`src/rtl/vram_arbiter_pkg.sv`:
```
// Shared constants and read-FSM state type for the VRAM arbiter slice.
package vram_arbiter_pkg;

  localparam int unsigned VRAM_ADDR_W = 14;
  localparam int unsigned VRAM_DATA_W = 16;
  localparam int unsigned VRAM_WR_DEPTH = 4;

  // Text cells occupy 0x0000-0x1FFF, glyph rows start here.
  localparam logic [VRAM_ADDR_W-1:0] VRAM_GLYPH_BASE = 14'h2000;

  typedef enum logic [1:0] {
    RD_IDLE = 2'd0,
    RD_PEND = 2'd1,
    RD_WAIT = 2'd2,
    RD_DONE = 2'd3
  } rd_state_e;

endpackage

```
`src/rtl/vram_arbiter_if.sv`:
```
// Display, host and RAM-side signals of the VRAM arbiter; slave = arbiter, master = clients/RAM.
interface vram_arbiter_if
  import vram_arbiter_pkg::*;
#(
  parameter int unsigned ADDR_W = VRAM_ADDR_W,
  parameter int unsigned DATA_W = VRAM_DATA_W
);

  logic              disp_rd_en;
  logic [ADDR_W-1:0] disp_addr;
  logic [DATA_W-1:0] disp_rdata;

  logic              host_wr_valid;
  logic [ADDR_W-1:0] host_wr_addr;
  logic [DATA_W-1:0] host_wr_data;
  logic              host_wr_ready;

  logic              host_rd_req;
  logic [ADDR_W-1:0] host_rd_addr;
  logic              host_rd_busy;
  logic              host_rd_valid;
  logic [DATA_W-1:0] host_rdata;

  logic [ADDR_W-1:0] mem_addr;
  logic              mem_we;
  logic [DATA_W-1:0] mem_wdata;
  logic [DATA_W-1:0] mem_rdata;

  modport slave (
    input  disp_rd_en, disp_addr, host_wr_valid, host_wr_addr, host_wr_data,
           host_rd_req, host_rd_addr, mem_rdata,
    output disp_rdata, host_wr_ready, host_rd_busy, host_rd_valid, host_rdata,
           mem_addr, mem_we, mem_wdata
  );

  modport master (
    output disp_rd_en, disp_addr, host_wr_valid, host_wr_addr, host_wr_data,
           host_rd_req, host_rd_addr, mem_rdata,
    input  disp_rdata, host_wr_ready, host_rd_busy, host_rd_valid, host_rdata,
           mem_addr, mem_we, mem_wdata
  );

endinterface

```
`src/rtl/vram_arbiter_wr_fifo.sv`:
```
// Host write buffer: synchronous FIFO of {addr,data} words, head visible without a pop.
module vram_wr_fifo #(
  parameter int unsigned WIDTH = 30,
  parameter int unsigned DEPTH = 4
) (
  input  logic                   clk,
  input  logic                   rst,
  input  logic                   i_push,
  input  logic [WIDTH-1:0]       i_din,
  input  logic                   i_pop,
  output logic [WIDTH-1:0]       o_head,
  output logic                   o_full,
  output logic                   o_empty,
  output logic [$clog2(DEPTH):0] o_count
);

  localparam int unsigned PW = $clog2(DEPTH);
  localparam int unsigned CW = PW + 1;

  logic [WIDTH-1:0] r_mem [DEPTH];
  logic [PW-1:0]    r_wr_ptr;
  logic [PW-1:0]    r_rd_ptr;
  logic [CW-1:0]    r_count;
  logic             w_push;
  logic             w_pop;

  assign o_full  = (r_count == CW'(DEPTH));
  assign o_empty = (r_count == '0);
  assign o_count = r_count;
  assign o_head  = r_mem[r_rd_ptr];

  assign w_push = i_push && !o_full;
  assign w_pop  = i_pop && !o_empty;

  // Pointers wrap naturally since DEPTH is a power of two.
  always_ff @(posedge clk or posedge rst) begin
    if (rst) begin
      r_wr_ptr <= '0;
      r_rd_ptr <= '0;
      r_count  <= '0;
    end else begin
      if (w_push) r_wr_ptr <= r_wr_ptr + 1'b1;
      if (w_pop)  r_rd_ptr <= r_rd_ptr + 1'b1;
      case ({w_push, w_pop})
        2'b10:   r_count <= r_count + 1'b1;
        2'b01:   r_count <= r_count - 1'b1;
        default: r_count <= r_count;
      endcase
    end
  end

  always_ff @(posedge clk) begin
    if (w_push) r_mem[r_wr_ptr] <= i_din;
  end

endmodule

```
`src/rtl/vram_arbiter.sv`:
```
// VRAM arbiter: display reads always win; buffered host writes then single host reads use idle cycles.
// Optional VRAM_ARB_STATS_EN adds saturating stall_cnt / wr_blocked_cnt outputs.
module vram_arbiter
  import vram_arbiter_pkg::*;
#(
  parameter int unsigned ADDR_W   = VRAM_ADDR_W,
  parameter int unsigned DATA_W   = VRAM_DATA_W,
  parameter int unsigned WR_DEPTH = VRAM_WR_DEPTH
) (
  input  logic           clk,
  input  logic           rst,
  vram_arbiter_if.slave  bus
`ifdef VRAM_ARB_STATS_EN
  ,
  output logic [15:0]    stall_cnt,
  output logic [15:0]    wr_blocked_cnt
`endif
);

  localparam int unsigned CNT_W = $clog2(WR_DEPTH) + 1;

  rd_state_e           r_state;
  rd_state_e           w_state_nxt;
  logic [ADDR_W-1:0]   r_rd_addr;
  logic [DATA_W-1:0]   r_rdata;

  logic [ADDR_W+DATA_W-1:0] w_head;
  logic [ADDR_W-1:0]   w_head_addr;
  logic [DATA_W-1:0]   w_head_data;
  logic                w_full;
  logic                w_empty;
  logic [CNT_W-1:0]    w_count;
  logic                w_push;
  logic                w_pop;
  logic                w_rd_issue;
  logic                w_rd_capture;
  logic                w_busy;
  logic                w_valid;

  vram_wr_fifo #(
    .WIDTH (ADDR_W + DATA_W),
    .DEPTH (WR_DEPTH)
  ) u_wr_fifo (
    .clk     (clk),
    .rst     (rst),
    .i_push  (w_push),
    .i_din   ({bus.host_wr_addr, bus.host_wr_data}),
    .i_pop   (w_pop),
    .o_head  (w_head),
    .o_full  (w_full),
    .o_empty (w_empty),
    .o_count (w_count)
  );

  assign {w_head_addr, w_head_data} = w_head;

  assign w_push            = bus.host_wr_valid && !w_full;
  assign bus.host_wr_ready = !w_full;
  assign bus.mem_wdata     = w_head_data;
  assign bus.disp_rdata    = bus.mem_rdata;
  assign bus.host_rd_busy  = w_busy;
  assign bus.host_rd_valid = w_valid;
  assign bus.host_rdata    = r_rdata;

  // Grant mux; a pending read waits behind any buffered write so host reads see prior writes.
  always_comb begin
    bus.mem_addr = bus.disp_addr;
    bus.mem_we   = 1'b0;
    w_pop        = 1'b0;
    w_rd_issue   = 1'b0;
    if (bus.disp_rd_en) begin
      bus.mem_addr = bus.disp_addr;
    end else if (!w_empty) begin
      bus.mem_addr = w_head_addr;
      bus.mem_we   = 1'b1;
      w_pop        = 1'b1;
    end else if (r_state == RD_PEND) begin
      bus.mem_addr = r_rd_addr;
      w_rd_issue   = 1'b1;
    end
  end

  always_comb begin
    w_state_nxt  = r_state;
    w_busy       = 1'b0;
    w_valid      = 1'b0;
    w_rd_capture = 1'b0;
    case (r_state)
      RD_IDLE: begin
        w_rd_capture = bus.host_rd_req;
        if (bus.host_rd_req) w_state_nxt = RD_PEND;
      end
      RD_PEND: begin
        w_busy = 1'b1;
        if (w_rd_issue) w_state_nxt = RD_WAIT;
      end
      RD_WAIT: begin
        w_busy      = 1'b1;
        w_state_nxt = RD_DONE;
      end
      RD_DONE: begin
        w_valid      = 1'b1;
        w_rd_capture = bus.host_rd_req;
        w_state_nxt  = bus.host_rd_req ? RD_PEND : RD_IDLE;
      end
      default: w_state_nxt = RD_IDLE;
    endcase
  end

  always_ff @(posedge clk or posedge rst) begin
    if (rst) begin
      r_state   <= RD_IDLE;
      r_rd_addr <= '0;
      r_rdata   <= '0;
    end else begin
      r_state <= w_state_nxt;
      if (w_rd_capture)        r_rd_addr <= bus.host_rd_addr;
      if (r_state == RD_WAIT)  r_rdata   <= bus.mem_rdata;
    end
  end

  a_fifo_count_bound: assert property (@(posedge clk) disable iff (rst) w_count <= CNT_W'(WR_DEPTH));

`ifdef VRAM_ARB_STATS_EN
  logic w_host_pending;

  assign w_host_pending = !w_empty || (r_state == RD_PEND);

  always_ff @(posedge clk or posedge rst) begin
    if (rst) begin
      stall_cnt      <= '0;
      wr_blocked_cnt <= '0;
    end else begin
      if (bus.disp_rd_en && w_host_pending && (stall_cnt != '1))
        stall_cnt <= stall_cnt + 1'b1;
      if (bus.host_wr_valid && w_full && (wr_blocked_cnt != '1))
        wr_blocked_cnt <= wr_blocked_cnt + 1'b1;
    end
  end
`endif

endmodule

```
`src/flat_wrapper.sv`:
```
// flat-port wrapper written by rule: the top's interface ports become plain ports
module vram_arbiter_flat import vram_arbiter_pkg::*;
#(
  parameter int unsigned ADDR_W   = VRAM_ADDR_W,
  parameter int unsigned DATA_W   = VRAM_DATA_W,
  parameter int unsigned WR_DEPTH = VRAM_WR_DEPTH
)
  (clk, rst, bus_disp_rd_en, bus_disp_addr, bus_host_wr_valid, bus_host_wr_addr, bus_host_wr_data, bus_host_rd_req, bus_host_rd_addr, bus_mem_rdata, bus_disp_rdata, bus_host_wr_ready, bus_host_rd_busy, bus_host_rd_valid, bus_host_rdata, bus_mem_addr, bus_mem_we, bus_mem_wdata);
  vram_arbiter_if #(.ADDR_W(ADDR_W), .DATA_W(DATA_W)) bus_i ();
  input  logic clk;
  input  logic rst;
  input wire logic [$bits(bus_i.disp_rd_en)-1:0] bus_disp_rd_en;
  input wire logic [$bits(bus_i.disp_addr)-1:0] bus_disp_addr;
  input wire logic [$bits(bus_i.host_wr_valid)-1:0] bus_host_wr_valid;
  input wire logic [$bits(bus_i.host_wr_addr)-1:0] bus_host_wr_addr;
  input wire logic [$bits(bus_i.host_wr_data)-1:0] bus_host_wr_data;
  input wire logic [$bits(bus_i.host_rd_req)-1:0] bus_host_rd_req;
  input wire logic [$bits(bus_i.host_rd_addr)-1:0] bus_host_rd_addr;
  input wire logic [$bits(bus_i.mem_rdata)-1:0] bus_mem_rdata;
  output wire logic [$bits(bus_i.disp_rdata)-1:0] bus_disp_rdata;
  output wire logic [$bits(bus_i.host_wr_ready)-1:0] bus_host_wr_ready;
  output wire logic [$bits(bus_i.host_rd_busy)-1:0] bus_host_rd_busy;
  output wire logic [$bits(bus_i.host_rd_valid)-1:0] bus_host_rd_valid;
  output wire logic [$bits(bus_i.host_rdata)-1:0] bus_host_rdata;
  output wire logic [$bits(bus_i.mem_addr)-1:0] bus_mem_addr;
  output wire logic [$bits(bus_i.mem_we)-1:0] bus_mem_we;
  output wire logic [$bits(bus_i.mem_wdata)-1:0] bus_mem_wdata;
  assign bus_i.disp_rd_en = bus_disp_rd_en;
  assign bus_i.disp_addr = bus_disp_addr;
  assign bus_i.host_wr_valid = bus_host_wr_valid;
  assign bus_i.host_wr_addr = bus_host_wr_addr;
  assign bus_i.host_wr_data = bus_host_wr_data;
  assign bus_i.host_rd_req = bus_host_rd_req;
  assign bus_i.host_rd_addr = bus_host_rd_addr;
  assign bus_i.mem_rdata = bus_mem_rdata;
  assign bus_disp_rdata = bus_i.disp_rdata;
  assign bus_host_wr_ready = bus_i.host_wr_ready;
  assign bus_host_rd_busy = bus_i.host_rd_busy;
  assign bus_host_rd_valid = bus_i.host_rd_valid;
  assign bus_host_rdata = bus_i.host_rdata;
  assign bus_mem_addr = bus_i.mem_addr;
  assign bus_mem_we = bus_i.mem_we;
  assign bus_mem_wdata = bus_i.mem_wdata;
  vram_arbiter #(.ADDR_W(ADDR_W), .DATA_W(DATA_W), .WR_DEPTH(WR_DEPTH)) u_core (.clk(clk), .rst(rst), .bus(bus_i));
endmodule
```
`config.mk`:
```
export PLATFORM = ihp-sg13g2
export DESIGN_NAME = vram_arbiter_flat
export DESIGN_NICKNAME = d
export VERILOG_FILES = /design/src/rtl/vram_arbiter_pkg.sv /design/src/rtl/vram_arbiter_if.sv /design/src/rtl/vram_arbiter_wr_fifo.sv /design/src/rtl/vram_arbiter.sv /design/src/flat_wrapper.sv
export SDC_FILE = /design/constraint.sdc
export NUM_CORES = 1
export LEC_CHECK = 0
export BUFFER_PORTS_ARGS = -buffer_cell sg13g2_buf_2
export CORE_ASPECT_RATIO = 0.8
export CORE_MARGIN = 22
export CORE_UTILIZATION = 55
export DETAILED_ROUTE_END_ITERATION = 8
export HOLD_SLACK_MARGIN = 0.1
export PLACE_DENSITY_LB_ADDON = 0.12
export RECOVER_POWER = 100
export SYNTH_ARGS = -nofsm -noshare
export SYNTH_HDL_FRONTEND = slang
export SYNTH_SLANG_ARGS = --single-unit
```
`constraint.sdc`:
```
create_clock -name clk -period 1.5 [get_ports clk]
set_input_delay 0.45 -clock clk [delete_from_list [all_inputs] [get_ports clk]]
set_output_delay 0.45 -clock clk [all_outputs]
set_load 0.03 [all_outputs]
```
==> impl_metrics.csv, run 1 <==
group,metric,value,unit
cts,clkTransAtPathRegs,0.03,ns
power,p_int,15.9,mW
floorplanning,row_count,36,
power,report.power.total,21.1,mW
synth,post_synth_inst_count,502,
sta,pins_over_slew_limit,0,
power,total_leakage_power,538,nW
grt,grt.overflow.total,0,
synth,ys_top_cells_by_area,"sg13g2_dfrbpq_1 (59%), sg13g2_mux2_1 (21%), sg13g2_mux4_1 (8.6%), sg13g2_o21ai_1 (1.4%), sg13g2_buf_4 (1.3%)",
cells_and_area,syn2layout_area_growth,32.4,%
drt,detail_route.wirelength.metal2,13900,um
flow_run,max_cap_violations,0,
sta,clock-skew-final,0.0167,ns
floorplanning,overall_die_area,39800,um2
sta,report.final.setup_viol,30,
synth,synth.lib_cells_used.distinct,30,
power,switching_share,24.6,%
drt,route.metal4.wl,445,um
synth,yosys_warnings,1,
cts,cts_inserted_buffers,49,
critical_path,worstReg2RegStart,"u_core.u_wr_fifo.o_count[0]",
power,power.sequential.fraction,44.8,%
place,post-place-cells,775,
power,power.share.clock,21.6,%
place,io_buffer_count,144,
sta,post-route-worst-setup-slack,-0.287,ns
floorplanning,initial_core_util,56.3,%
floorplanning,core_region_area,23600,um2
critical_path,endpoint_class_of_the_critical_path,"output port",
sta,maxClockFrequency,0.560,GHz
worst_hold_path,min_from,"bus_host_rd_addr[4]",
critical_path,worst_reg_to_reg_path_cell_count,8,
floorplanning,ios,145,
sta,tns,-5.23,ns
drt,detailedRoute.firstIterationViolations,231,
cells_and_area,multi_input_area,4760,um2
grt,grt_max_degree,17,
critical_path,worst_setup_path_startpoint,"u_core.u_wr_fifo.o_count[0]",
critical_path,worst-r2r-setup-slack,0.04,ns
cts,ctsRootBufferMaster,"sg13g2_buf_8",
critical_path,crit_required,1.05,ns
power,power.density,1200,nW/um2
drt,vias_per_instance,5.72,
cells_and_area,diodes,0,
cells_and_area,filler_instances,910,
cells_and_area,post_route_utilization,74.5,%
sta,min_period_over_period,119,%
sta,unrepaired_setup_endpoints_after_global_routing,"true",
drt,totalWireLength,26500,um
cells_and_area,layout_commonest_cell,"sg13g2_dfrbpq_1",
drt,drc,0,
grt,first_global_vias,5428,
grt,grt_antenna_before_repair,0,
synth,synthDominantCellAreaShare,58.7,%
drt,avgRoutedWirePerCell,31.2,um
drt,detail_route.first_pass.iterations,4,
synth,synth.avg_cell_area,26.4,um2
drt,num_vias,4863,
cells_and_area,register_area,7800,um2
cells_and_area,final_cell_mix,"sg13g2_dfrbpq_1 (155), sg13g2_mux2_1 (151), sg13g2_tiehi (120)",
power,combinational_power_share,33.5,%
synth,yosys.area.top_type,"sg13g2_dfrbpq_1",
cells_and_area,post_layout_cell_count,850,
cells_and_area,final_net_count,930,
place,globalplace.congestion,0.600,
drt,antenna_violating_nets_post_route,0,
cts,tritoncts,"built",
grt,grt_first_pass_wirelength,40300,um
critical_path,critical_path_arrival,1.34,ns
synth,netlist_area,13300,um2
synth,share_of_synthesized_area_occupied_by_flip_flops_and_latches,58.7,%
place,place_ws,0.00858,ns
cts,h-tree-depth,5,
critical_path,critical_path.startpoint_type,"register",
drt,routed_length_on_metal3,12100,um
floorplanning,die_height,183,um
grt,grt_use_total,8.94,%
critical_path,timing_worst_setup_path_type,"reg2out",
cts,clk-insertion-delay-late,0.37,ns
outcome,failing_checks,"fanout limit, setup timing",
worst_hold_path,worstHoldPathType,"in2reg",
sta,drv_fanout,1,
critical_path,worst_path_maximum_fanout,5,
place,dp.final_hpwl,19900,um
outcome,run_status,"finished, violations left",
cts,clkSinkCount,159,
sta,worst_slew_pin_slew,0.366,ns
power,power.net_switching,5.18,mW
critical_path,worst_r2r_dst,"u_core.u_wr_fifo.r_mem[0][29]",
sta,timing.final.hold_violations,0,
power,largest_vdd_supply_drop,12.7,mV
critical_path,worst_setup_path_endpoint,"bus_mem_addr[0]",
floorplanning,n_tap_cell,0,
cts,cts-root-to-sink-buffers,3,
cells_and_area,fraction_of_layout_cells_with_a_size_suffix_above_1,24.9,%
cts,hold_fix_buffers_at_cts,0,
sta,timing.max_slew.rel_slack,85.4,%
synth,synth-seq-cells,159,
sta,time_the_final_worst_path_needs_with_i_o_delays_and_setup,1.79,ns
floorplanning,die_width,218,um
[final cells by class]
| type | count | area share [%] |
|---|---|---|
| clock buffers | 49 | 8.56 |
| clock inverters | 1 | 0.0310 |
| inverters | 19 | 0.620 |
| multi-input cells | 271 | 27.1 |
| flip-flops and latches | 159 | 44.4 |
| tie cells | 120 | 4.96 |
| repair buffers | 231 | 14.3 |
[what timing repair did]
item,CTS,global route
pin swaps,14,9
setup buffers,16,10
resized for setup,59,14
gates cloned,0,0
setup endpoints to repair,30,30
[power groups by stage]
| stage | sequential (mW) | clock, mW | combinational, mW |
|---|---|---|---|
| 6_report | 9.45 | 4.56 | 7.06 |
| 3_3_place_gp | 9.42 | 0 | 6.16 |
| 4_1_cts | 9.46 | 4.58 | 7.00 |
| 3_5_place_dp | 9.49 | 0 | 6.24 |
| 5_1_grt | 9.61 | 4.77 | 7.52 |
| 2_1_floorplan | 9.35 | 0 | 4.51 |
[synth_stat cells]
library cell,number
sg13g2_tiehi,1
sg13g2_a22oi_1,14
sg13g2_mux4_1,30
sg13g2_nor2_2,1
sg13g2_nand2b_1,4
sg13g2_nor2_1,5
sg13g2_a21oi_1,3
sg13g2_buf_4,12
sg13g2_nand2_2,2
sg13g2_o21ai_1,21
sg13g2_nor3_1,2
sg13g2_inv_1,19
sg13g2_nand2_1,8
sg13g2_xor2_1,3
sg13g2_nor2b_1,2
sg13g2_nor3_2,1
sg13g2_nand3_1,1
sg13g2_and2_1,1
sg13g2_and4_1,1
sg13g2_xnor2_1,2
sg13g2_buf_2,14
sg13g2_a221oi_1,1
sg13g2_and3_1,1
sg13g2_buf_8,7
sg13g2_nor2b_2,1
sg13g2_nand3b_1,1
sg13g2_buf_1,19
sg13g2_or2_1,15
sg13g2_dfrbpq_1,159
sg13g2_mux2_1,151
[worst max-delay path, stage by stage (launching register included)]
cell and delay (ns):
sg13g2_dfrbpq_2 0.19, sg13g2_nor3_2 0.10, sg13g2_buf_1 0.11, sg13g2_buf_8 0.08, sg13g2_buf_8 0.07, sg13g2_or2_1 0.08
sg13g2_o21ai_1 0.09, sg13g2_a22oi_1 0.12, sg13g2_buf_2 0.15
[how the worst min path moves through the flow]
stage | endpoint | slack, ns | cells after the start
global placement | u_core.u_wr_fifo.r_wr_ptr[0] | 0.29 | 1
finish | u_core.r_rd_addr[4] | 0.28 | 2
detailed placement | u_core.u_wr_fifo.r_wr_ptr[0] | 0.30 | 1
CTS | u_core.r_rd_addr[5] | 0.25 | 2
global route | u_core.r_rd_addr[5] | 0.23 | 2
floorplan | u_core.u_wr_fifo.r_wr_ptr[0] | 0.28 | 1
[logic make-up (layout without fill, tap and decap cells)]
family | count (synthesis) | after routing | share of synthesized area, %
buffers and inverters | 71 | 300 | 5.33
AO/OA/AOI/OAI | 39 | 39 | 2.90
other | 1 | 120 | 0.0547
AND/OR/NAND/NOR | 46 | 46 | 3.19
XOR/XNOR | 5 | 5 | 0.547
flip-flops | 159 | 159 | 58.7
multiplexers | 181 | 181 | 29.3
[per-stage QoR]
| stage | cell area [um2] | hold WS (ns) |
|---|---|---|
| final | 17600 | 0.285 |
| after global routing | 17600 | 0.228 |
| after CTS | 17500 | 0.248 |
| after detailed placement | 15500 | 0.299 |
| after global placement | 15500 | 0.295 |
| after floorplan | 14100 | 0.281 |
[flip-flops by register name (all words and copies together), names as in the netlist]
name,cells
u_core.u_wr_fifo.o_count,3
u_core.u_wr_fifo.r_rd_ptr,2
u_core.u_wr_fifo.r_wr_ptr,2
u_core.u_wr_fifo.r_mem,120
u_core.bus.host_rdata,16
u_core.r_state,2
u_core.r_rd_addr,14
[metal layers]
layer / track usage [%] / share of wire [%] / vias up
Metal1: - / - / 2537
Metal2: 21.5 / 53 / 2243
Metal3: 15.0 / 46 / 83
Metal4: 0 / 1.7 / 0
Metal5: 0 / 0 / -
Power figures use the tool's default switching activity.
==> run 2, diff against run 1 <==
--- a/config.mk
+++ b/config.mk
@@ -5,11 +5,11 @@
 export SDC_FILE = /design/constraint.sdc
 export NUM_CORES = 1
 export LEC_CHECK = 0
-export BUFFER_PORTS_ARGS = -buffer_cell sg13g2_buf_2
 export CORE_ASPECT_RATIO = 0.8
-export CORE_MARGIN = 22
+export CORE_MARGIN = 24
 export CORE_UTILIZATION = 55
 export DETAILED_ROUTE_END_ITERATION = 8
+export DONT_BUFFER_PORTS = 1
 export HOLD_SLACK_MARGIN = 0.1
 export PLACE_DENSITY_LB_ADDON = 0.12
 export RECOVER_POWER = 100
==> run 2 against run 1 <==
  * The run still ends with fanout limit, setup timing unresolved
  * First-iteration DRC count is 12% higher
  * Sequential share of layout area is 2.8 points higher
  * Routed wire length is 10% lower
  * Global-route usage is 1.2 points lower
  * Via count is 12% lower
  * Clock power hardly changed
  * Count of clock-buffer cells in the layout stayed put
  * Final cell count is 16% lower
  * Cell area is 6.0% lower
  * Non-clock buffer count is 136 lower
  * Largest cell class unchanged
==> impl_metrics.csv, run 2 (same netlist as run 1, synthesis figures left out) <==
group,metric,value,unit
outcome,run_status,"finished, violations left",
outcome,failing_checks,"fanout limit, setup timing",
power,combinational_power_share,30.6,%
critical_path,worst_reg_to_reg_path_cell_count,8,
floorplanning,initial_core_util,56.3,%
sta,maxClockFrequency,0.562,GHz
drt,detailedRoute.firstIterationViolations,258,
drt,avgRoutedWirePerCell,33.4,um
critical_path,cpLargestDelayFamily,"simple AND/OR/NAND/NOR gates",
power,power.sequential.fraction,47.2,%
grt,grt_use_total,7.76,%
cells_and_area,diodes,0,
drt,totalWireLength,23800,um
cells_and_area,layout_commonest_cell,"sg13g2_dfrbpq_1",
worst_hold_path,worstHoldPathType,"in2reg",
critical_path,crit_required,1.05,ns
place,post_dp_cell_area,14400,um2
cts,clkTransAtPathRegs,0.03,ns
cells_and_area,final_design_area_no_fill,16500,um2
cells_and_area,largest_reg_flops,120,
cts,ctsRootBufferMaster,"sg13g2_buf_8",
power,power.share.clock,22.2,%
cells_and_area,syn2layout_area_growth,24.5,%
power,power.density,1240,nW/um2
sta,report.final.setup_viol,30,
cts,clkSinkCount,159,
grt,grt_antenna_before_repair,0,
floorplanning,n_tap_cell,0,
cts,tritoncts,"built",
critical_path,worst_path_largest_cell_delay,0.20,ns
grt,grt.overflow.total,0,
critical_path,worst-path-buf-inv,2,
sta,clock-skew-final,0.00358,ns
drt,vias_per_instance,6.00,
power,p_int,15.5,mW
flow_run,max_cap_violations,0,
floorplanning,die_height,187,um
cells_and_area,filler_instances,975,
power,total_leakage_power,591,nW
drt,num_vias,4286,
critical_path,endpoint_class_of_the_critical_path,"output port",
drt,detail_route.first_pass.iterations,4,
cts,h-tree-depth,5,
drt,antenna_violating_nets_post_route,0,
drt,drc,0,
sta,drv_fanout,1,
power,switching_share,24.0,%
critical_path,cpMaxStageDelayCell,"sg13g2_dfrbpq_1",
floorplanning,core_region_area,23600,um2
worst_hold_path,hold_path_cell_cnt,2,
cells_and_area,final_cell_mix,"sg13g2_dfrbpq_1 (154), sg13g2_mux2_1 (151), sg13g2_tiehi (120)",
sta,post-route-worst-setup-slack,-0.278,ns
cells_and_area,regMostFlops,"u_core.u_wr_fifo.r_mem",
critical_path,critical_path_arrival,1.33,ns
grt,grt_max_degree,17,
place,dp.final_hpwl,18300,um
sta,timing.max_slew.rel_slack,90.5,%
sta,worst_slew_pin_slew,0.238,ns
critical_path,critical_path.startpoint_type,"register",
place,globalplace.congestion,0.570,
critical_path,timing_worst_setup_path_type,"reg2out",
floorplanning,row_count,36,
cells_and_area,final_net_count,794,
critical_path,worst_path_maximum_fanout,8,
power,power.net_switching,4.91,mW
sta,tns,-5.33,ns
sta,pins_over_slew_limit,0,
floorplanning,ios,145,
critical_path,worstSetupPathDepth,6,
grt,first_global_vias,4821,
sta,timing.final.hold_violations,0,
sta,min_period_over_period,119,%
floorplanning,die_width,222,um
grt,grt_first_pass_wirelength,35700,um
cts,cts_inserted_buffers,49,
floorplanning,overall_die_area,41400,um2
cells_and_area,fraction_of_layout_cells_with_a_size_suffix_above_1,16.8,%
cts,clk-insertion-delay-late,0.37,ns
cts,cts-root-to-sink-buffers,3,
place,io_buffer_count,0,
power,largest_vdd_supply_drop,9.66,mV
critical_path,worstPathCellList,"nor2b_1 > nand2_2 > buf_8 > o21ai_1 > a22oi_1 > buf_4",
sta,time_the_final_worst_path_needs_with_i_o_delays_and_setup,1.78,ns
cells_and_area,post_route_utilization,70.0,%
sta,unrepaired_setup_endpoints_after_global_routing,"true",
[run 2: cell types whose count changed in the layout (fill, tap and decap cells not counted), moves of 4 or more]
cell,before,now
sg13g2_buf_16,20,25
sg13g2_buf_8,52,48
sg13g2_buf_4,26,21
sg13g2_buf_1,77,37
sg13g2_buf_2,105,13
[run 2: cell type report]
type,instances,area (um2),share of cell area [%]
Clock buffer,49,1500,9.11
Clock inverter,1,5.44,0.0330
Inverter,19,109,0.659
Multi-Input combinational cell,271,4770,28.9
Sequential cell,159,7800,47.2
Tie cell,120,871,5.27
Timing Repair Buffer,95,1450,8.80
[run 2: timing repair]
| item | in CTS | in global routing |
|---|---|---|
| hold endpoints to repair | 0 | 0 |
| setup buffers | 11 | 14 |
| endpoints found under the setup margin | 32 | 33 |
| hold buffers | 0 | 0 |
| resized for setup | 38 | 23 |
| pin swaps | 18 | 10 |
[run 2: power groups by stage]
stage | combinational [mW] | clock (mW) | sequential, mW
after CTS | 6.03 | 4.59 | 9.67
final | 6.25 | 4.54 | 9.65
after detailed placement | 5.53 | 0 | 9.71
after global placement | 5.47 | 0 | 9.64
after floorplan | 4.51 | 0 | 9.35
after global routing | 6.67 | 4.78 | 9.83
[run 2: final timing paths]
check                                              from                      endpoint  slack (ns)
max in group asynchronous                           rst          u_core.r_rd_addr[10]        0.74
max                                   u_core.r_state[0]               bus_mem_addr[3]       -0.28
min                                   bus_host_wr_valid  u_core.u_wr_fifo.r_wr_ptr[0]        0.20
min reg2reg                u_core.u_wr_fifo.r_wr_ptr[0]  u_core.u_wr_fifo.r_wr_ptr[0]        0.31
min in group asynchronous                           rst     u_core.bus.host_rdata[14]        0.30
max reg2reg                 u_core.u_wr_fifo.o_count[1]  u_core.u_wr_fifo.r_mem[3][2]        0.16
[run 2: metal layers]
metal   global-route usage, %  routed length [um]  vias to the layer above  part of all wire, %
Metal3                   13.5               11400                       32                   48
Metal1                      -                   -                     2266                    -
Metal2                   18.0               12200                     1988                   51
Metal5                      0                   0                        -                    0
Metal4                      0                 162                        0                 0.68
[run 2: metrics by stage]
| stage | hold slack [ns] | instances | total power, mW | worst slack [ns] |
|---|---|---|---|---|
| finish | 0.199 | 714 | 20.5 | -0.278 |
| detailed placement | 0.301 | 642 | 15.2 | 0.000705 |
| global route | 0.173 | 714 | 21.3 | -0.381 |
| global placement | 0.297 | 642 | 15.1 | 0.0207 |
| CTS | 0.185 | 702 | 20.3 | -0.297 |
| floorplan | 0.281 | 621 | 13.9 | 0.0221 |
